The PDK used here is ASAP7 with modified .lib files: the timing, capacitance and power values were changed, while the .lef, .gds and wire RC files are unchanged. All results below are for the modified .lib, and differ from what the original PDK gives.

File: config.mk
export PLATFORM = asap7
export DESIGN_NAME = msk_and_hpc2_sched
export DESIGN_NICKNAME = d
export VERILOG_FILES = /design/src/rtl/msk_and_hpc2_sched.sv
export SDC_FILE = /design/constraint.sdc
export NUM_CORES = 1
export LEC_CHECK = 0
export BC_NLDM_LIB_FILES = /design/modified/asap7sc7p5t_AO_RVT_FF_nldm_211120.lib /design/modified/asap7sc7p5t_INVBUF_RVT_FF_nldm_220122.lib /design/modified/asap7sc7p5t_OA_RVT_FF_nldm_211120.lib /design/modified/asap7sc7p5t_SIMPLE_RVT_FF_nldm_211120.lib /design/modified/asap7sc7p5t_SEQ_RVT_FF_nldm_220123.lib
export BUFFER_PORTS_ARGS = -buffer_cell BUFx2_ASAP7_75t_R
export CAP_MARGIN = 15
export CORE_MARGIN = 1
export CORE_UTILIZATION = 30
export CORNER = BC
export DETAILED_ROUTE_END_ITERATION = 8
export PLACE_DENSITY = 0.65
export SLEW_MARGIN = 20
export SYNTH_ARGS = -nofsm -noshare
export SYNTH_HDL_FRONTEND = slang
export SYNTH_SLANG_ARGS = --single-unit
File: constraint.sdc
# times in ps, capacitances in fF
create_clock -name clk -period 130 [get_ports clk]
set_input_delay 6.5 -clock clk [delete_from_list [all_inputs] [get_ports clk]]
set_output_delay 6.5 -clock clk [all_outputs]
set_load 3 [all_outputs]
File: src/rtl/msk_and_hpc2_sched.sv
// msk_and_hpc2_sched: round-robin issue scheduler sharing one latency-2 HPC2 masked AND gadget.
// Optional build macro MSKSCHED_ZEROIZE_EN zeroes gadget inputs and rsp_data on bubble cycles.
module msk_and_hpc2_sched #(
   parameter int d    = 2,
   parameter int NREQ = 4,
   parameter int IDW  = $clog2(NREQ),
   parameter int RND  = d*(d-1)/2
) (
   input  logic              clk,
   input  logic              rst,
   input  logic [NREQ-1:0]   req_valid,
   output logic [NREQ-1:0]   req_ready,
   input  logic [NREQ*d-1:0] req_a,
   input  logic [NREQ*d-1:0] req_b,
   input  logic [RND-1:0]    rnd_in,
   input  logic              rnd_valid,
   output logic              rnd_ready,
   output logic [d-1:0]      g_ina,
   output logic [RND-1:0]    g_rnd,
   output logic [d-1:0]      g_inb,
   output logic [d-1:0]      g_ina_prev,
   input  logic [d-1:0]      g_out,
   output logic              rsp_valid,
   output logic [IDW-1:0]    rsp_id,
   output logic [d-1:0]      rsp_data,
   output logic              idle
);
   logic [IDW-1:0] ptr_q, ptr_d, cand, idx, id1_q, id1_d, id2_q;
   logic [d-1:0]   a1_q, a1_d, b1_q, b1_d, a_sel, b_sel;
   logic           v1_q, v2_q, issue, found;
   // Candidate is the first valid index after ptr; with no valid request it is ptr+1.
   always_comb begin
      cand  = IDW'((int'(ptr_q) + 1) % NREQ);
      idx   = '0;
      found = 1'b0;
      for (int k = 1; k <= NREQ; k++) begin
         idx = IDW'((int'(ptr_q) + k) % NREQ);
         if (!found && req_valid[idx]) begin
            cand  = idx;
            found = 1'b1;
         end
      end
   end
   assign issue      = rnd_valid & |req_valid;
   assign rnd_ready  = issue;
   assign req_ready  = issue ? NREQ'(1) << cand : '0;
   assign a_sel      = req_a[cand*d +: d];
   assign b_sel      = req_b[cand*d +: d];
   assign ptr_d      = issue ? cand : ptr_q;
   assign id1_d      = issue ? cand : id1_q;
   assign g_inb      = b1_q;
   assign g_ina_prev = a1_q;
   assign rsp_valid  = v2_q;
   assign rsp_id     = id2_q;
   assign idle       = ~v1_q & ~v2_q & ~issue;
`ifdef MSKSCHED_ZEROIZE_EN
   assign g_ina    = issue ? a_sel : '0;
   assign g_rnd    = issue ? rnd_in : '0;
   assign a1_d     = issue ? a_sel : '0;
   assign b1_d     = issue ? b_sel : '0;
   assign rsp_data = v2_q ? g_out : '0;
`else
   assign g_ina    = a_sel;
   assign g_rnd    = rnd_in;
   assign a1_d     = issue ? a_sel : a1_q;
   assign b1_d     = issue ? b_sel : b1_q;
   assign rsp_data = g_out;
`endif
   always_ff @(posedge clk or posedge rst) begin
      if (rst) begin
         ptr_q <= IDW'(NREQ - 1);
         a1_q  <= '0;
         b1_q  <= '0;
         id1_q <= '0;
         id2_q <= '0;
         v1_q  <= 1'b0;
         v2_q  <= 1'b0;
      end else begin
         ptr_q <= ptr_d;
         a1_q  <= a1_d;
         b1_q  <= b1_d;
         id1_q <= id1_d;
         id2_q <= id1_q;
         v1_q  <= issue;
         v2_q  <= v1_q;
      end
   end
endmodule
File: asap7_excerpts/config.mk
# Excerpt of asap7/config.mk
# The design's config.mk overrides what is set with ?=.
export DONT_USE_CELLS          = *x1p*_ASAP7* *xp*_ASAP7*
export DONT_USE_CELLS          += SDF* ICG*
export IO_PLACER_H             ?= M4
export IO_PLACER_V             ?= M5
export PLACE_DENSITY ?= 0.60
export MIN_ROUTING_LAYER       ?= M2
export MIN_CLK_ROUTING_LAYER   ?= M4
export MAX_ROUTING_LAYER       ?= M7
File: asap7_excerpts/tech.lef
# Excerpt of asap7/lef/asap7_tech_1x_201209.lef
LAYER M1
  TYPE ROUTING ;
  DIRECTION VERTICAL ;
  PITCH 0.036 ;
  WIDTH 0.018 ;
END M1
LAYER M2
  TYPE ROUTING ;
  DIRECTION HORIZONTAL ;
  WIDTH 0.018 ;
  PITCH 0.045 0.036 ;
END M2
LAYER M3
  TYPE ROUTING ;
  DIRECTION VERTICAL ;
  PITCH 0.036 ;
  WIDTH 0.018 ;
END M3
LAYER M4
  TYPE ROUTING ;
  DIRECTION HORIZONTAL ;
  PITCH 0.048 ;
  WIDTH 0.024 ;
END M4
LAYER M5
  TYPE ROUTING ;
  DIRECTION VERTICAL ;
  PITCH 0.048 ;
  WIDTH 0.024 ;
END M5
LAYER M6
  TYPE ROUTING ;
  DIRECTION HORIZONTAL ;
  PITCH 0.064 ;
  WIDTH 0.032 ;
END M6
LAYER M7
  TYPE ROUTING ;
  DIRECTION VERTICAL ;
  PITCH 0.064 ;
  WIDTH 0.032 ;
  TYPE ROUTING ;
  DIRECTION VERTICAL ;
END M7
# Excerpt of asap7/lef/asap7sc7p5t_28_R_1x_220121a.lef
SITE asap7sc7p5t
  CLASS CORE ;
  SIZE 0.054 BY 0.270 ;
END asap7sc7p5t
File: asap7_excerpts/setRC.tcl
# Excerpt of asap7/setRC.tcl
# Resistance in kohm and capacitance in fF, per um of wire. Final timing uses extracted values instead.
set_layer_rc -layer M2 -resistance 4.62311E-02 -capacitance 1.84542E-01
set_layer_rc -layer M3 -resistance 3.63251E-02 -capacitance 1.53955E-01
set_layer_rc -layer M4 -resistance 2.03083E-02 -capacitance 1.89434E-01
set_layer_rc -layer M5 -resistance 1.93005E-02 -capacitance 1.71593E-01
set_layer_rc -layer M6 -resistance 1.18619E-02 -capacitance 1.76146E-01
set_layer_rc -layer M7 -resistance 1.25311E-02 -capacitance 1.47030E-01
set_wire_rc -signal -resistance 3.23151E-02 -capacitance 1.73323E-01
set_wire_rc -clock -resistance 5.13971E-02 -capacitance 1.44549E-01
File: asap7_excerpts/modified/cells.lib
/* modified .lib (not the original values) */
/* An excerpt, not the whole library; the values are the modified ones that the flow read. Cells:
   for some kinds of gate, the type with the most total area after synthesis of the first run. It
   also covers part of the worst setup path after layout of the first run. Some of that path's arcs
   have their delay table, with only the index points near the path's slews and loads. Where several
   tables fit an arc's edges, the slowest sets its delay; tables that set no delay on this path are
   left out. Further tables are examples, with their first few index points only. All files have the
   units and conditions of the first. Other cells, attributes and tables are omitted. */
/* /design/modified/asap7sc7p5t_AO_RVT_FF_nldm_211120.lib (modified) */
library (asap7sc7p5t_AO_RVT_FF_nldm_211120) {
  delay_model : table_lookup;
  capacitive_load_unit (1,ff);
  leakage_power_unit : "1pW";
  time_unit : "1ps";
  voltage_unit : "1V";
  nom_voltage : 0.77;
  lu_table_template (delay_template_7x7_x1) {
    variable_1 : input_net_transition;
    variable_2 : total_output_net_capacitance;
  }
  cell (AO21x1_ASAP7_75t_R) {
    area : 0.08748;
    leakage_power () {
      value : 67.2524;
    }
    pin (Y) {
      direction : output;
      function : "(A1 * A2) + (B)";
      timing () {
        related_pin : "A1";
        timing_sense : positive_unate;
        timing_type : combinational;
        cell_rise (delay_template_7x7_x1) {
          index_1 ("5, 10, 20");
          index_2 ("0.72, 1.44");
          values ( \
            "10.3366, 12.2435", \
            "11.0726, 12.9826", \
            "12.2912, 14.2362" \
          );
        }
      }
    }
    pin (A1) {
      direction : input;
      capacitance : 0.576607;
    }
    pin (A2) {
      direction : input;
      capacitance : 0.589781;
    }
    pin (B) {
      direction : input;
      capacitance : 0.590051;
    }
  }
}
/* /design/modified/asap7sc7p5t_INVBUF_RVT_FF_nldm_220122.lib (modified) */
library (asap7sc7p5t_INVBUF_RVT_FF_nldm_211120) {
  lu_table_template (delay_template_7x7_x1) {
    variable_1 : input_net_transition;
    variable_2 : total_output_net_capacitance;
  }
  power_lut_template (power_template_7x7_x1) {
    variable_1 : input_transition_time;
    variable_2 : total_output_net_capacitance;
  }
  cell (BUFx2_ASAP7_75t_R) {
    area : 0.0729;
    leakage_power () {
      value : 80.0203;
    }
    pin (Y) {
      direction : output;
      function : "A";
    }
    pin (A) {
      direction : input;
      capacitance : 0.68091;
    }
  }
  cell (BUFx3_ASAP7_75t_R) {
    area : 0.08748;
    pin (Y) {
      direction : output;
      function : "A";
      timing () {
        related_pin : "A";
        timing_sense : positive_unate;
        timing_type : combinational;
        cell_fall (delay_template_7x7_x1) {
          index_1 ("5, 10, 20");
          index_2 ("1.44, 2.88, 5.76");
          values ( \
            "6.81817, 7.71999, 9.24118", \
            "7.72195, 8.62445, 10.1418", \
            "9.44916, 10.3495, 11.8698" \
          );
        }
      }
    }
    pin (A) {
      direction : input;
      capacitance : 0.818345;
    }
  }
  cell (BUFx6f_ASAP7_75t_R) {
    area : 0.1458;
    pin (Y) {
      direction : output;
      function : "A";
      timing () {
        related_pin : "A";
        timing_sense : positive_unate;
        timing_type : combinational;
        cell_fall (delay_template_7x7_x1) {
          index_1 ("5, 10, 20");
          index_2 ("2.88, 5.76, 11.52");
          values ( \
            "6.53078, 7.44408, 8.97887", \
            "7.48446, 8.3911, 9.9372", \
            "9.20674, 10.1274, 11.6452" \
          );
        }
      }
    }
    pin (A) {
      direction : input;
      capacitance : 1.57313;
    }
  }
  cell (INVx1_ASAP7_75t_R) {
    area : 0.04374;
    leakage_power () {
      value : 27.0714;
    }
    pin (Y) {
      direction : output;
      function : "!A";
      timing () {
        related_pin : "A";
        timing_sense : negative_unate;
        timing_type : combinational;
        cell_rise (delay_template_7x7_x1) {
          index_1 ("5, 10, 20");
          index_2 ("0.72, 1.44, 2.88");
          values ( \
            "4.7877, 6.60815, 10.1729", \
            "6.15016, 8.15834, 11.707", \
            "8.0783, 10.7458, 14.9491" \
          );
        }
      }
      internal_power () {
        related_pin : "A";
        rise_power (power_template_7x7_x1) {
          index_1 ("5, 10, 20");
          index_2 ("0.72, 1.44, 2.88");
          values ( \
            "0.128013, 0.131842, 0.134983", \
            "0.123255, 0.125559, 0.127891", \
            "0.124917, 0.125818, 0.126569" \
          );
        }
      }
    }
    pin (A) {
      direction : input;
      capacitance : 0.909342;
    }
  }
}
/* /design/modified/asap7sc7p5t_OA_RVT_FF_nldm_211120.lib (modified) */
library (asap7sc7p5t_OA_RVT_FF_nldm_211120) {
  lu_table_template (delay_template_7x7_x1) {
    variable_1 : input_net_transition;
    variable_2 : total_output_net_capacitance;
  }
  cell (OA21x2_ASAP7_75t_R) {
    area : 0.10206;
    pin (Y) {
      direction : output;
      function : "(A1 * B) + (A2 * B)";
      timing () {
        related_pin : "B";
        timing_sense : positive_unate;
        timing_type : combinational;
        when : "(A1 * A2)";
        cell_fall (delay_template_7x7_x1) {
          index_1 ("5, 10");
          index_2 ("1.44, 2.88, 5.76");
          values ( \
            "7.6053, 8.87648, 11.1024", \
            "8.62247, 9.87791, 12.1061" \
          );
        }
      }
    }
    pin (A1) {
      direction : input;
      capacitance : 0.568888;
    }
    pin (A2) {
      direction : input;
      capacitance : 0.596611;
    }
    pin (B) {
      direction : input;
      capacitance : 0.585415;
    }
  }
  cell (OA31x2_ASAP7_75t_R) {
    area : 0.2187;
    leakage_power () {
      value : 83.6225;
    }
    pin (Y) {
      direction : output;
      function : "(A1 * B1) + (A2 * B1) + (A3 * B1)";
    }
    pin (A1) {
      direction : input;
      capacitance : 0.89871;
    }
    pin (A2) {
      direction : input;
      capacitance : 0.902673;
    }
    pin (A3) {
      direction : input;
      capacitance : 1.06599;
    }
    pin (B1) {
      direction : input;
      capacitance : 0.511671;
    }
  }
}
/* /design/modified/asap7sc7p5t_SIMPLE_RVT_FF_nldm_211120.lib (modified) */
library (asap7sc7p5t_SIMPLE_RVT_FF_nldm_250407) {
  lu_table_template (delay_template_7x7) {
    variable_1 : input_net_transition;
    variable_2 : total_output_net_capacitance;
  }
  power_lut_template (power_template_7x7) {
    variable_1 : input_transition_time;
    variable_2 : total_output_net_capacitance;
  }
  cell (AND2x2_ASAP7_75t_R) {
    area : 0.08748;
    cell_leakage_power : 45.6947;
    leakage_power () {
      value : 45.6947;
    }
    pin (Y) {
      direction : output;
      function : "(A * B)";
      internal_power () {
        related_pin : "B";
        rise_power (power_template_7x7) {
          index_1 ("5, 10");
          index_2 ("1.44, 2.88");
          values ( \
            "0.375358, 0.387893", \
            "0.369682, 0.380639" \
          );
        }
      }
    }
    pin (A) {
      direction : input;
      capacitance : 0.650356;
    }
    pin (B) {
      direction : input;
      capacitance : 0.663563;
    }
  }
  cell (AND4x1_ASAP7_75t_R) {
    area : 0.10206;
    pin (Y) {
      direction : output;
      function : "(A * B * C * D)";
      timing () {
        related_pin : "A";
        timing_sense : positive_unate;
        timing_type : combinational;
        cell_fall (delay_template_7x7) {
          index_1 ("5, 10, 20");
          index_2 ("1.44, 2.88");
          values ( \
            "11.1859, 14.3621", \
            "12.6777, 15.8623", \
            "15.0046, 18.2371" \
          );
        }
      }
    }
    pin (A) {
      direction : input;
      capacitance : 0.756228;
    }
    pin (B) {
      direction : input;
      capacitance : 0.705938;
    }
    pin (C) {
      direction : input;
      capacitance : 0.703928;
    }
    pin (D) {
      direction : input;
      capacitance : 0.724564;
    }
  }
  cell (NAND2x1_ASAP7_75t_R) {
    area : 0.08748;
    cell_leakage_power : 64.9903;
    leakage_power () {
      value : 64.9903;
    }
    pin (Y) {
      direction : output;
      function : "(!A) + (!B)";
      timing () {
        related_pin : "A";
        timing_sense : negative_unate;
        timing_type : combinational;
        cell_rise (delay_template_7x7) {
          index_1 ("5, 10");
          index_2 ("0.72, 1.44, 2.88");
          values ( \
            "5.27336, 6.6349, 9.28152", \
            "6.38791, 7.75758, 10.4222" \
          );
        }
      }
    }
    pin (A) {
      direction : input;
      capacitance : 1.00345;
    }
    pin (B) {
      direction : input;
      capacitance : 1.00491;
    }
  }
  cell (NOR2x1_ASAP7_75t_R) {
    area : 0.08748;
    cell_leakage_power : 27.065;
    leakage_power () {
      value : 27.065;
    }
    pin (Y) {
      direction : output;
      function : "(!A * !B)";
      timing () {
        related_pin : "A";
        timing_sense : negative_unate;
        timing_type : combinational;
        cell_rise (delay_template_7x7) {
          index_1 ("5, 10, 20");
          index_2 ("0.72, 1.44, 2.88");
          values ( \
            "5.01103, 6.40619, 9.13493", \
            "5.91112, 7.35081, 10.0932", \
            "7.07073, 8.78723, 11.8345" \
          );
        }
      }
    }
    pin (A) {
      direction : input;
      capacitance : 1.29643;
    }
    pin (B) {
      direction : input;
      capacitance : 1.31399;
    }
  }
  cell (OR3x1_ASAP7_75t_R) {
    area : 0.08748;
    cell_leakage_power : 63.3418;
    leakage_power () {
      value : 63.3418;
    }
    pin (Y) {
      direction : output;
      function : "(A) + (B) + (C)";
    }
    pin (A) {
      direction : input;
      capacitance : 0.882488;
    }
    pin (B) {
      direction : input;
      capacitance : 0.827802;
    }
    pin (C) {
      direction : input;
      capacitance : 0.872462;
    }
  }
  cell (OR4x1_ASAP7_75t_R) {
    area : 0.10206;
    pin (Y) {
      direction : output;
      function : "(A) + (B) + (C) + (D)";
      timing () {
        related_pin : "C";
        timing_sense : positive_unate;
        timing_type : combinational;
        cell_fall (delay_template_7x7) {
          index_1 ("10, 20");
          index_2 ("0.72, 1.44, 2.88");
          values ( \
            "21.5007, 23.882, 27.7911", \
            "22.9673, 25.3456, 29.2549" \
          );
        }
      }
    }
    pin (A) {
      direction : input;
      capacitance : 0.886856;
    }
    pin (B) {
      direction : input;
      capacitance : 0.828421;
    }
    pin (C) {
      direction : input;
      capacitance : 0.826651;
    }
    pin (D) {
      direction : input;
      capacitance : 0.851098;
    }
  }
  cell (TIEHIx1_ASAP7_75t_R) {
    area : 0.04374;
    cell_leakage_power : 0.89944;
    leakage_power () {
      value : 0.89944;
    }
    pin (H) {
      direction : output;
      function : "1";
    }
  }
  cell (XOR2x2_ASAP7_75t_R) {
    area : 0.16038;
    cell_leakage_power : 164.029;
    leakage_power () {
      value : 164.029;
    }
    pin (Y) {
      direction : output;
      function : "(A * !B) + (!A * B)";
      timing () {
        related_pin : "A";
        timing_sense : non_unate;
        timing_type : combinational;
        cell_rise (delay_template_7x7) {
          index_1 ("5, 10");
          index_2 ("1.44, 2.88, 5.76");
          values ( \
            "15.9602, 17.7464, 20.7871", \
            "16.974, 18.7631, 21.8032" \
          );
        }
      }
    }
    pin (A) {
      direction : input;
      capacitance : 1.0257;
    }
    pin (B) {
      direction : input;
      capacitance : 1.11419;
    }
  }
}
/* /design/modified/asap7sc7p5t_SEQ_RVT_FF_nldm_220123.lib (modified) */
library (asap7sc7p5t_SEQ_RVT_FF_nldm_220123) {
  lu_table_template (delay_template_7x7) {
    variable_1 : input_net_transition;
    variable_2 : total_output_net_capacitance;
  }
  power_lut_template (passive_power_template_7x1) {
    variable_1 : input_transition_time;
  }
  cell (DFFASRHQNx1_ASAP7_75t_R) {
    area : 0.37908;
    leakage_power () {
      value : 93.4288;
    }
    pin (QN) {
      direction : output;
      function : "IQN";
      timing () {
        related_pin : "CLK";
        timing_sense : non_unate;
        timing_type : rising_edge;
        cell_fall (delay_template_7x7) {
          index_1 ("10, 20");
          index_2 ("2.88, 5.76, 11.52");
          values ( \
            "26.079, 31.2794, 39.6685", \
            "27.5935, 32.7942, 41.1818" \
          );
        }
      }
    }
    pin (CLK) {
      direction : input;
      capacitance : 0.598751;
      internal_power () {
        when : "(!D * !RESETN * !SETN * !QN)";
        rise_power (passive_power_template_7x1) {
          index_1 ("5, 10");
          values ( \
            "0.304395, 0.299991" \
          );
        }
      }
    }
    pin (D) {
      direction : input;
      capacitance : 0.741881;
    }
    pin (RESETN) {
      direction : input;
      capacitance : 0.955462;
    }
    pin (SETN) {
      direction : input;
      capacitance : 1.38571;
    }
    ff (IQN,IQNN) {
      clear : "!SETN";
      clocked_on : "CLK";
      next_state : "!D";
      preset : "!RESETN";
    }
  }
}
# results with the modified .lib
# Use of the excerpt's cells after synthesis of the first run
# synth_cells_by_type
lib_cell,count,total_area_um2
DFFASRHQNx1,12,4.549
AND2x2,9,0.787
INVx1,15,0.656
OA31x2,3,0.656
AO21x1,7,0.612
OA21x2,6,0.612
NOR2x1,6,0.525
AND4x1,4,0.408
BUFx2,5,0.364
OR3x1,4,0.350
OR4x1,3,0.306
NAND2x1,3,0.262
XOR2x2,1,0.160
BUFx6f,1,0.146
BUFx3,1,0.087
TIEHIx1,1,0.044
other types (17),37,4.476
all cells,118,15.003

# Cell delays on the worst setup path of the routed design of the first run
# Loads are pin plus wire capacitance. Wire resistance can move a delay away from a plain table lookup.
# layout_path_start
kind,flip-flop to output port
launch_clock_arrival_ps,17.4
# layout_path_arcs
lib_cell,arc,edges,wire_delay_in_ps,in_slew_ps,fanout,load_fF,arc_delay_ps
DFFASRHQNx1,CLK to QN,rise to fall,0.0,11.2,2,4.25,28.6
BUFx6f,A to Y,fall to fall,0.2,19.0,3,2.90,9.0
XOR2x2,A to Y,fall to rise,0.1,3.5,2,2.00,16.3
OAI21x1,B to Y,rise to fall,0.2,7.3,6,4.80,9.3
AND4x1,A to Y,fall to fall,0.3,16.0,2,1.99,15.2
OR4x1,C to Y,fall to fall,0.1,11.6,1,0.74,21.8
OA21x2,B to Y,fall to fall,0.1,8.2,1,0.99,7.8
BUFx3,A to Y,fall to fall,0.1,4.2,1,3.16,7.6
# layout_capture
arrival_ps,134.3
required_ps,123.5
setup_slack_ps,-10.8

# results with the modified .lib
==> results of run 1 <==
-- cell type report --
class	count	area share [%]
multi-input cells	79	41.6
repair buffers	60	22.4
tie cells	12	2.43
inverters	19	4.25
flip-flops and latches	12	21.1
clock buffers	4	1.55
well taps	50	6.75
-- final timing paths --
check                                 to  depth (start not counted)
setup / recovery                g_ina[0]                          7
hold / removal             g_ina_prev[1]                          4
setup reg to reg           g_ina_prev[0]                          7
hold reg to reg                rsp_id[1]                          1
max in group asynchronous       ptr_q[0]                          4
min in group clk                ptr_q[0]                          3
-- metal layers --
metal  global-route usage [%]  up-vias
M6                          0        0
M4                       1.96       28
M2                       11.4      730
M5                       2.76        0
M1                          -      550
M3                       10.5       93
M7                          0        -
-- Yosys cell counts (2+ instances only) --
library cell   n
AND2x2         9
AND3x1         8
AND4x1         4
AO21x1         7
AO221x1        4
AO22x1         2
AO32x1         2
AOI21x1        3
AOI221x1       2
BUFx2          5
DFFASRHQNx1   12
INVx1         15
INVx2          2
INVx3          2
NAND2x1        3
NOR2x1         6
OA211x2        3
OA21x2         6
OA31x2         3
OR3x1          4
OR4x1          3
OR5x1          2
-- flip-flops by register name (all words and copies together), names as in the netlist --
name	flops
ptr_q	2
g_ina_prev	2
rsp_id	2
g_inb	2
v1_q	1
id1_q	2
rsp_valid	1
-- power breakdown --
part	leakage, nW	switching (mW)	internal, mW
Clock	0.200	0.0560	0.0285
Sequential	0.714	0.0276	0.179
Combinational	7.58	0.304	0.193
-- worst min-delay path, cell delays in order --
cell,delay [ps]
BUFx2,6
BUFx2,6
INVx1,4
BUFx3,12
-- what timing repair did --
item                       in CTS  in global routing
setup buffers                   5                  5
setup endpoints to repair       4                  8
hold buffers                    1                  0
resized for setup               7                  2
pin swaps                       8                 10
hold endpoints to repair        3                  0
gates cloned                    0                  0
-- cells by family (layout without fill, tap and decap cells) --
family	count (synthesis)	after routing	synth area share, %
compound gates	37	37	32.6
buf+inv	26	83	10.1
simple gates	41	41	25.7
other cells	1	12	0.292
xor+xnor	1	1	1.07
flops	12	12	30.3
==> metrics.md, run 1 <==
| Metric | Value |
|---|---|
| DRT antenna net count | 0 |
| CTS Buf Count | 3 |
| DR vias | 1401 |
| Final setup vio count | 5 |
| Gpl congestion | approximately 0.5 |
| Critical-path top delay cell | DFFASRHQNx1 |
| PortBufs | 37 |
| Setup ws final | -10.8 ps |
| Drt first pass iters | 2 |
| Placed Instances | 222 |
| Residual DRC | 0 |
| Register area | between 4 and 5 sq um |
| Cells after Synth | between 100 and 150 |
| Top sig layer | M5 |
| Status | finished with violations |
| Vias in the first global route | roughly 1.3k |
| Max-cap violation count | 0 |
| Placed cell area | 20.2 sq um |
| Avg Cell Area, Syn | ~0.13 sq um |
| Filler Cell Count | 247 |
| Clock-pin slew on the worst setup and hold paths | 11 ps |
| Startpoint Class | register |
| Slew HR | between 90% and 100% |
| Total gr overflow | 0 |
| Tot GR Track Use | between 5 and 6% |
| Initial Utilization | a little under a third |
| Area delta synth->final | 44.0% |
| Tightest Hold Check Type | in -> async |
| Core area | ~47 sq um |
| FP Rows | 25 |
| Fmax | around 7.1 GHz |
| FF-to-FF Start | ptr_q[1] |
| Clk Latency, worst-skew pair | 17 ps |
| Static Leak | approximately 8.5 nW |
| Internal reg-to-reg setup slack | -0.2 ps |
| Synth Register Bits | 12 |
| WL M3 | about 170 um |
| Mapped cell area | between 15 and 20 sq um |
| CP Launch Point | ptr_q[1] |
| RSZ-0062 raised after global routing | true |
| Max Slew Vio Count | 0 |
| Non-filler instance count after layout | approximately 240 |
| I/O pins | 44 |
| VDD IR max | between 5000 and 6000 uV |
| Worst path buffer plus inverter count | 2 |
| Fin crit period | 141 ps |
| Failing checks | negative setup slack |
| Initial DRC Count | 27 |
| Top cell type's share of synthesized area | around 30% |
| First-pass GRT wire length | between 500 and 600 um |
| Ys Warns | 1 |
| Setup TNS | -28.6 ps |
| CP cell instances | BUFx6f, XOR2x2, OAI21x1, AND4x1, OR4x1, OA21x2, BUFx3 |
| M4 wire len | about 40 um |
| Routed WL | 362 um |
| Worst Setup End Kind | output port |
| Most common cell after layout, fill and taps aside | BUFx2 |
| Final net count | about 210 |
| Slowest cell delay on critical path | 29 ps |
| Synth cell types | 33 |
| Total Power | ~790 uW |
| DIE HEIGHT | slightly above 9 um |
| # clock sinks | 12 |
| WL/cell | about 1.5 um |
| Pwr per Cell Area | 36500 mW/mm^2 |
| H-tree depth | 1 |
| Antenna diodes | 0 |
| Post-synth top flop | DFFASRHQNx1 |
| Die Wd | roughly 9.1 um |
| Commonest non-fill, non-tap cells in the layout | BUFx2, BUFx3, INVx1 |
| Dpl hpwl | approximately 300 um |
| Synth top area cells | DFFASRHQNx1, AND2x2, AND3x1, INVx1, OA31x2 |
| Via density | about 6 |
| Multi-input combinational cell area | about 9.0 sq um |
| Clock Tree Root | BUFx2 |
| Wl on M2 | 127 um |
| Worst EP required | approximately 120 ps |
| Worst Tran Pin Value | 23.6 ps |
| Pre-CTS setup slack | 3.33 ps |
| CTS max path bufs | 2 |
| CTS tree | built |
| Hold Fails Final Rpt | 0 |
| Post-route cell area | 21.6 sq um |
| Critical Path Fanout Max | 6 |
| Sequential element share of the synthesized area | just over 30% |
| Layout cell share with drive strength beyond 1 | 51.1% |
| Fin crit share | 108% |
| Largest net degree at the start of global routing | 13 |
| Post-synth top area cell | DFFASRHQNx1 |
| Family with the most delay on the worst path | simple AND/OR/NAND/NOR gates |
| Post-route core utilization | a little under half |
| Post-synth ARST share | between 90% and 100% |
| CP Class | reg -> out |
| Critical path arrival | around 130 ps |
| Die ar. | approximately 82 sq um |
| Hold_ws | around 5.7 ps |
| Final Skew | roughly 1.1 ps |
Power figures use the tool's default switching activity.
==> inputs of run 2 (changes only) <==
--- a/config.mk
+++ b/config.mk
@@ -5,14 +5,15 @@
 export SDC_FILE = /design/constraint.sdc
 export NUM_CORES = 1
 export LEC_CHECK = 0
+export ABC_AREA = 1
 export BC_NLDM_LIB_FILES = /design/modified/asap7sc7p5t_AO_RVT_FF_nldm_211120.lib /design/modified/asap7sc7p5t_INVBUF_RVT_FF_nldm_220122.lib /design/modified/asap7sc7p5t_OA_RVT_FF_nldm_211120.lib /design/modified/asap7sc7p5t_SIMPLE_RVT_FF_nldm_211120.lib /design/modified/asap7sc7p5t_SEQ_RVT_FF_nldm_220123.lib
 export BUFFER_PORTS_ARGS = -buffer_cell BUFx2_ASAP7_75t_R
 export CAP_MARGIN = 15
-export CORE_MARGIN = 1
+export CORE_MARGIN = 0.5
 export CORE_UTILIZATION = 30
 export CORNER = BC
 export DETAILED_ROUTE_END_ITERATION = 8
-export PLACE_DENSITY = 0.65
+export PLACE_DENSITY = 0.63
 export SLEW_MARGIN = 20
 export SYNTH_ARGS = -nofsm -noshare
 export SYNTH_HDL_FRONTEND = slang
# results with the modified .lib
==> run 2 against run 1 <==
The run still ends with negative setup slack unresolved. Register-to-register slack worse by 24 ps. Synthesized cell count up 31%. Setup slack worse by 25 ps. Clock-buffer cell count down 1. Die area down 3.7%.
==> metrics.md, run 2 <==
| Metric | Value |
|---|---|
| Status | finished with violations |
| Failing checks | negative setup slack |
| Clk Latency, worst-skew pair | 16 ps |
| Via density | ~5.0 |
| Post-synth ARST share | 100% |
| Non-filler instance count after layout | between 300 and 400 |
| CTS max path bufs | 2 |
| Placed cell area | between 20 and 30 sq um |
| Synth cell types | 24 |
| Avg Cell Area, Syn | 0.122 sq um |
| Clock Tree Root | BUFx2 |
| Hold_ws | 0.347 ps |
| Fmax | 6.01 GHz |
| Critical Path Fanout Max | 7 |
| Synth Register Bits | 12 |
| Top cell type's share of synthesized area | 24.3% |
| Tightest Hold Check Type | in -> async |
| Commonest non-fill, non-tap cells in the layout | BUFx3, BUFx2, OAI21x1 |
| CTS tree | built |
| PortBufs | 37 |
| Antenna diodes | 0 |
| Sequential element share of the synthesized area | between 20 and 25% |
| Critical path arrival | between 150 and 200 ps |
| WL/cell | between 1 and 1.5 um |
| Internal reg-to-reg setup slack | -24 ps |
| Hold Fails Final Rpt | 0 |
| Layout cell share with drive strength beyond 1 | between 40 and 50% |
| # clock sinks | 12 |
| Drt first pass iters | 2 |
| H-tree depth | 1 |
| Startpoint Class | register |
| Placed Instances | 290 |
| Hold bufs inserted after CTS | 0 |
| Vias in the first global route | ~1.5k |
| Slew HR | 90.4% |
| Area delta synth->final | 51.3% |
| FP Rows | 29 |
| Ys Warns | 1 |
| CP Class | reg -> out |
| Residual DRC | 0 |
| Total gr overflow | 0 |
| Die Wd | slightly below 9 um |
| Worst path most repeated cell | OAI21x1 |
| Top cells by count, synth | OAI21x1, INVx1, NAND2x1 |
| Initial DRC Count | 8 |
| CP cell instances | BUFx10, BUFx12f, OAI21x1, NOR2x1, OA21x2, OAI21x1, NAND2x2, NAND3x1, AOI21x1, OR2x2, BUFx3 |
| Gpl congestion | between 0.5 and 0.6 |
| Post-synth top flop | DFFASRHQNx1 |
| Setup ws final | -36.3 ps |
| Cells after Synth | around 150 |
| Final Skew | 0.770 ps |
| Mapped cell area | about 19 sq um |
| Die ar. | between 70 and 80 sq um |
| Setup TNS | -322 ps |
| Largest net degree at the start of global routing | 17 |
| Worst path buffer plus inverter count | 3 |
| Fin crit period | 166 ps |
| Critical-path top delay cell | DFFASRHQNx1 |
| Most common cell after layout, fill and taps aside | BUFx3 |
| RSZ-0062 raised after global routing | true |
| Dpl hpwl | between 300 and 400 um |
| Clock-pin slew on the worst setup and hold paths | a little over 9 ps |
| Fin crit share | 128% |
| Filler Cell Count | approximately 340 |
| CP Depth | 11 |
| Final setup vio count | 14 |
| Worst EP required | roughly 120 ps |
| Reg2Reg Depth | 15 |
| Initial Utilization | just over 30% |
| DR vias | around 1.5k |
| Max Slew Vio Count | 0 |
| DRT antenna net count | 0 |
| First-pass GRT wire length | 619 um |
| Final net count | approximately 270 |
| Core area | roughly 61 sq um |
| Tot GR Track Use | under 10% |
| Worst Setup End Kind | output port |
| Max-cap violation count | 0 |
| Family with the most delay on the worst path | simple AND/OR/NAND/NOR gates |
| Most frequent cell after synthesis | OAI21x1 |
| I/O pins | 44 |
| Slowest cell delay on critical path | between 20 and 25 ps |
| CTS Buf Count | 3 |
| Synth top area cells | DFFASRHQNx1, OAI21x1, NAND2x1, NAND3x1, NOR2x1 |
| Routed WL | approximately 370 um |
| Post-route cell area | around 28 sq um |
| DIE HEIGHT | between 8 and 9 um |
| Worst Tran Pin Value | ~30 ps |
| Post-synth top area cell | DFFASRHQNx1 |
-- run 2: cell types whose count changed in the layout (fill, tap and decap cells not counted), moves of 6 or more --
cell,before,now
AND2x2,8,2
NAND2x2,0,10
NAND2x1,3,19
INVx1,15,22
OAI21x1,1,27
BUFx3,27,44
AOI21x1,3,10
NAND3x1,0,6
AND3x1,8,2
-- run 2: through the flow --
stage	util [%]	setup WS, ps
floorplan	-	-14.4
global placement	42.6	-19.0
detailed placement	42.6	-18.9
CTS	43.5	-33.8
global route	46.2	-42.7
finish	46.2	-36.3
-- run 2: final cells by class --
type	instances	area, sq um	area share, %
Multi-Input combinational cell	111	12.9	45.5
Timing Repair Buffer	83	7.25	25.6
Sequential cell	12	4.55	16.0
Tap cell	58	1.69	5.97
Inverter	25	1.22	4.32
Tie cell	12	0.525	1.85
Clock buffer	3	0.219	0.772
-- run 2: logic make-up after synthesis --
kind of cell	Yosys count	share of synthesized area, %
XOR/XNOR	2	1.71
buffers and inverters	30	10.4
flip-flops	12	24.3
other	1	0.233
AND/OR/NAND/NOR	63	36.0
AO/OA/AOI/OAI	46	27.5
-- run 2: worst min-delay path, stage by stage --
cell,delay [ps]
BUFx2,6
INVx1,4
BUFx3,11
-- run 2: repair_timing --
item                                    4_1_cts  5_1_grt
pin swaps                                     8       19
resized for setup                             4       18
endpoints found under the setup margin       14       14
hold endpoints to repair                      0        0
setup buffers                                 3        8
-- run 2: metal layers --
layer	vias up	GRT usage (%)	wire [um]
M4	22	1.70	27
M7	-	0	0
M2	786	13.8	146
M3	60	12.8	183
M1	661	-	-
M6	0	0	0
M5	0	0.774	7
-- run 2: path summary, 6_finish.rpt --
check	from	to
worst max-delay path	ptr_q[0]	g_ina[1]
worst max register to register	ptr_q[0]	g_inb[0]
worst min register to register	id1_q[0]	rsp_id[0]
max in group asynchronous	rst	ptr_q[0]
worst min-delay path	rst	rsp_valid
min in group clk	rnd_valid	g_inb[0]
Power of run 2 is left out: the tool's default activity adds up to more than one toggle a clock period on the data nets, which glitch-free logic cannot reach.
==> inputs of run 3 (changes only) <==
--- a/config.mk
+++ b/config.mk
@@ -13,7 +13,7 @@
 export CORE_UTILIZATION = 30
 export CORNER = BC
 export DETAILED_ROUTE_END_ITERATION = 8
-export PLACE_DENSITY = 0.63
+export PLACE_DENSITY = 0.62
 export SLEW_MARGIN = 20
 export SYNTH_ARGS = -nofsm -noshare
 export SYNTH_HDL_FRONTEND = slang
==> constraint.sdc (replaced) <==
# times in ps, capacitances in fF
create_clock -name clk -period 170 [get_ports clk]
set_input_delay 8.5 -clock clk [delete_from_list [all_inputs] [get_ports clk]]
set_output_delay 8.5 -clock clk [all_outputs]
set_load 3 [all_outputs]
# results with the modified .lib
==> run 3 against run 2 <==
The run still ends with negative setup slack unresolved. Utilization fell by 3.7 points. Clock-buffer cell count rose by 1. Global-route usage rose by 0.25 points. Critical endpoint unchanged.
==> metrics.md, run 3 (synthesized netlist as in run 2, its figures left out) <==
| Metric | Value |
|---|---|
| Status | finished with violations |
| Failing checks | negative setup slack |
| CTS Buf Count | 3 |
| Initial DRC Count | 11 |
| Antenna diodes | 0 |
| Final setup vio count | 4 |
| RSZ-0062 raised after global routing | true |
| Fmax | around 5.8 GHz |
| Most common cell after layout, fill and taps aside | BUFx2 |
| Initial Utilization | a little under a third |
| Slowest cell delay on critical path | approximately 25 ps |
| Origin of the worst min-delay path | req_b[4] |
| CP cell instances | BUFx10, XOR2x2, OAI21x1, NAND2x2, NAND2x2, OAI21x1, NAND2x2, NAND3x1, AOI21x1, OR2x2, BUFx3 |
| Core area | just over 60 sq um |
| CTS tree | built |
| Hold Fails Final Rpt | 0 |
| Filler Cell Count | approximately 360 |
| Worst Tran Pin Value | 84.1 ps |
| DRT antenna net count | 0 |
| Hold_ws | between 6 and 7 ps |
| Worst path most repeated cell | NAND2x2 |
| WHS Path Cells | 5 |
| Tightest Hold Check Type | in -> reg |
| FF-to-FF Start | ptr_q[0] |
| Family with the most delay on the worst path | simple AND/OR/NAND/NOR gates |
| Fin crit period | ~170 ps |
| # clock sinks | 12 |
| Final net count | between 200 and 300 |
| Layout cell share with drive strength beyond 1 | roughly two fifths |
| Max Slew Vio Count | 0 |
| Clk Latency, worst-skew pair | around 17 ps |
| Critical path arrival | roughly 160 ps |
| Area delta synth->final | 39.2% |
| CTS max path bufs | 2 |
| Multi-input combinational cell area | around 12 sq um |
| Vias in the first global route | approximately 1.5k |
| Drt first pass iters | 2 |
| Worst EP required | 162 ps |
| Startpoint Class | register |
| Placed Instances | roughly 260 |
| First-pass GRT wire length | between 600 and 700 um |
| Clock-pin slew on the worst setup and hold paths | ~10 ps |
| Die ar. | about 79 sq um |
| Via density | between 5 and 6 |
| Reg2Reg Depth | 15 |
| DR vias | approximately 1.5k |
| Die Wd | roughly 8.9 um |
| H-tree depth | 1 |
| Crit Reg-Reg Endpoint | g_ina_prev[1] |
| Critical Path Fanout Max | 7 |
| Commonest non-fill, non-tap cells in the layout | BUFx2, OAI21x1, BUFx3 |
| Final Skew | between 1 and 1.5 ps |
| Pre-CTS setup slack | between 9 and 10 ps |
| I/O pins | 44 |
| Register area | about 4.5 sq um |
| CP Class | reg -> out |
| Dpl hpwl | around 290 um |
| Non-filler instance count after layout | about 290 |
| Internal reg-to-reg setup slack | between 15 and 20 ps |
| CP Depth | 11 |
| Slew HR | approximately three quarters |
| DIE HEIGHT | roughly 9 um |
| Total gr overflow | 0 |
| Clock Tree Root | BUFx2 |
| Gpl congestion | between 0.4 and 0.5 |
| Worst path buffer plus inverter count | 2 |
| Critical-path top delay cell | DFFASRHQNx1 |
| Routed WL | approximately 370 um |
| Fin crit share | 102% |
| PortBufs | 37 |
| Hold bufs inserted after CTS | 0 |
| WL/cell | 1.30 um |
| FP Rows | 29 |
| Residual DRC | 0 |
| Max-cap violation count | 0 |
| Worst Setup End Kind | output port |
| Largest net degree at the start of global routing | 13 |
| Post-route cell area | approximately 26 sq um |
| Placed cell area | 23.3 sq um |
| Tot GR Track Use | under 10% |
| Hold Crit Endpoint | g_inb[0] |
| Setup ws final | -2.78 ps |
-- run 3: cell types whose count changed in the layout (fill, tap and decap cells not counted), sizes merged --
| cell | change |
|---|---|
| BUF | -19 |
-- run 3: layer usage --
| layer | wire [um] | up-vias | GRT usage (%) |
|---|---|---|---|
| M1 | - | 624 | - |
| M4 | 26 | 23 | 2.23 |
| M2 | 145 | 793 | 13.9 |
| M6 | 0 | 0 | 0 |
| M7 | 0 | - | 0 |
| M3 | 186 | 72 | 13.3 |
| M5 | 12 | 0 | 1.05 |
-- run 3: how the worst max path moves through the flow --
stage	end	start	slack [ps]
2_1_floorplan	req_ready[1]	ptr_q[0]	23
3_3_place_gp	req_ready[3]	ptr_q[0]	10
3_5_place_dp	g_ina[0]	ptr_q[0]	9
4_1_cts	g_ina[0]	ptr_q[0]	-2
5_1_grt	g_ina[1]	ptr_q[0]	-7
6_report	g_ina[1]	ptr_q[0]	-3
-- run 3: metrics by stage --
step	TNS (ps)	util [%]
finish	-6.77	42.5
global route	-37.8	42.5
CTS	-2.64	41.4
detailed placement	0	38.0
global placement	0	38.0
floorplan	0	-
-- run 3: worst reg2reg max path, stage delays in order, from the launching register on --
cell	delay (ps)
DFFASRHQNx1	25
BUFx10	12
BUFx4f	12
NAND2x1	7
INVx1	6
OAI21x1	7
NAND2x1	7
NAND2x1	7
OAI21x1	10
NAND2x2	14
NAND3x1	8
AOI21x1	10
BUFx3	8
BUFx3	6
OAI21x1	4
NAND2x1	5
-- run 3: final cells by class --
| cell class | instances | share of cell area [%] |
|---|---|---|
| tie | 12 | 2.01 |
| clock buffer | 4 | 1.29 |
| tap | 58 | 6.48 |
| timing repair buffer | 63 | 20.9 |
| sequential | 12 | 17.4 |
| multi-input combinational | 111 | 47.2 |
| inverter | 25 | 4.64 |
-- run 3: timing repair --
item,4_1_cts,5_1_grt
gates resized for setup,5,8
endpoints found under the setup margin,6,6
setup buffers,16,5
pin swaps,21,15
endpoints found under the hold margin,0,0
cloned,1,0
Power of run 3 is left out for the same reason.
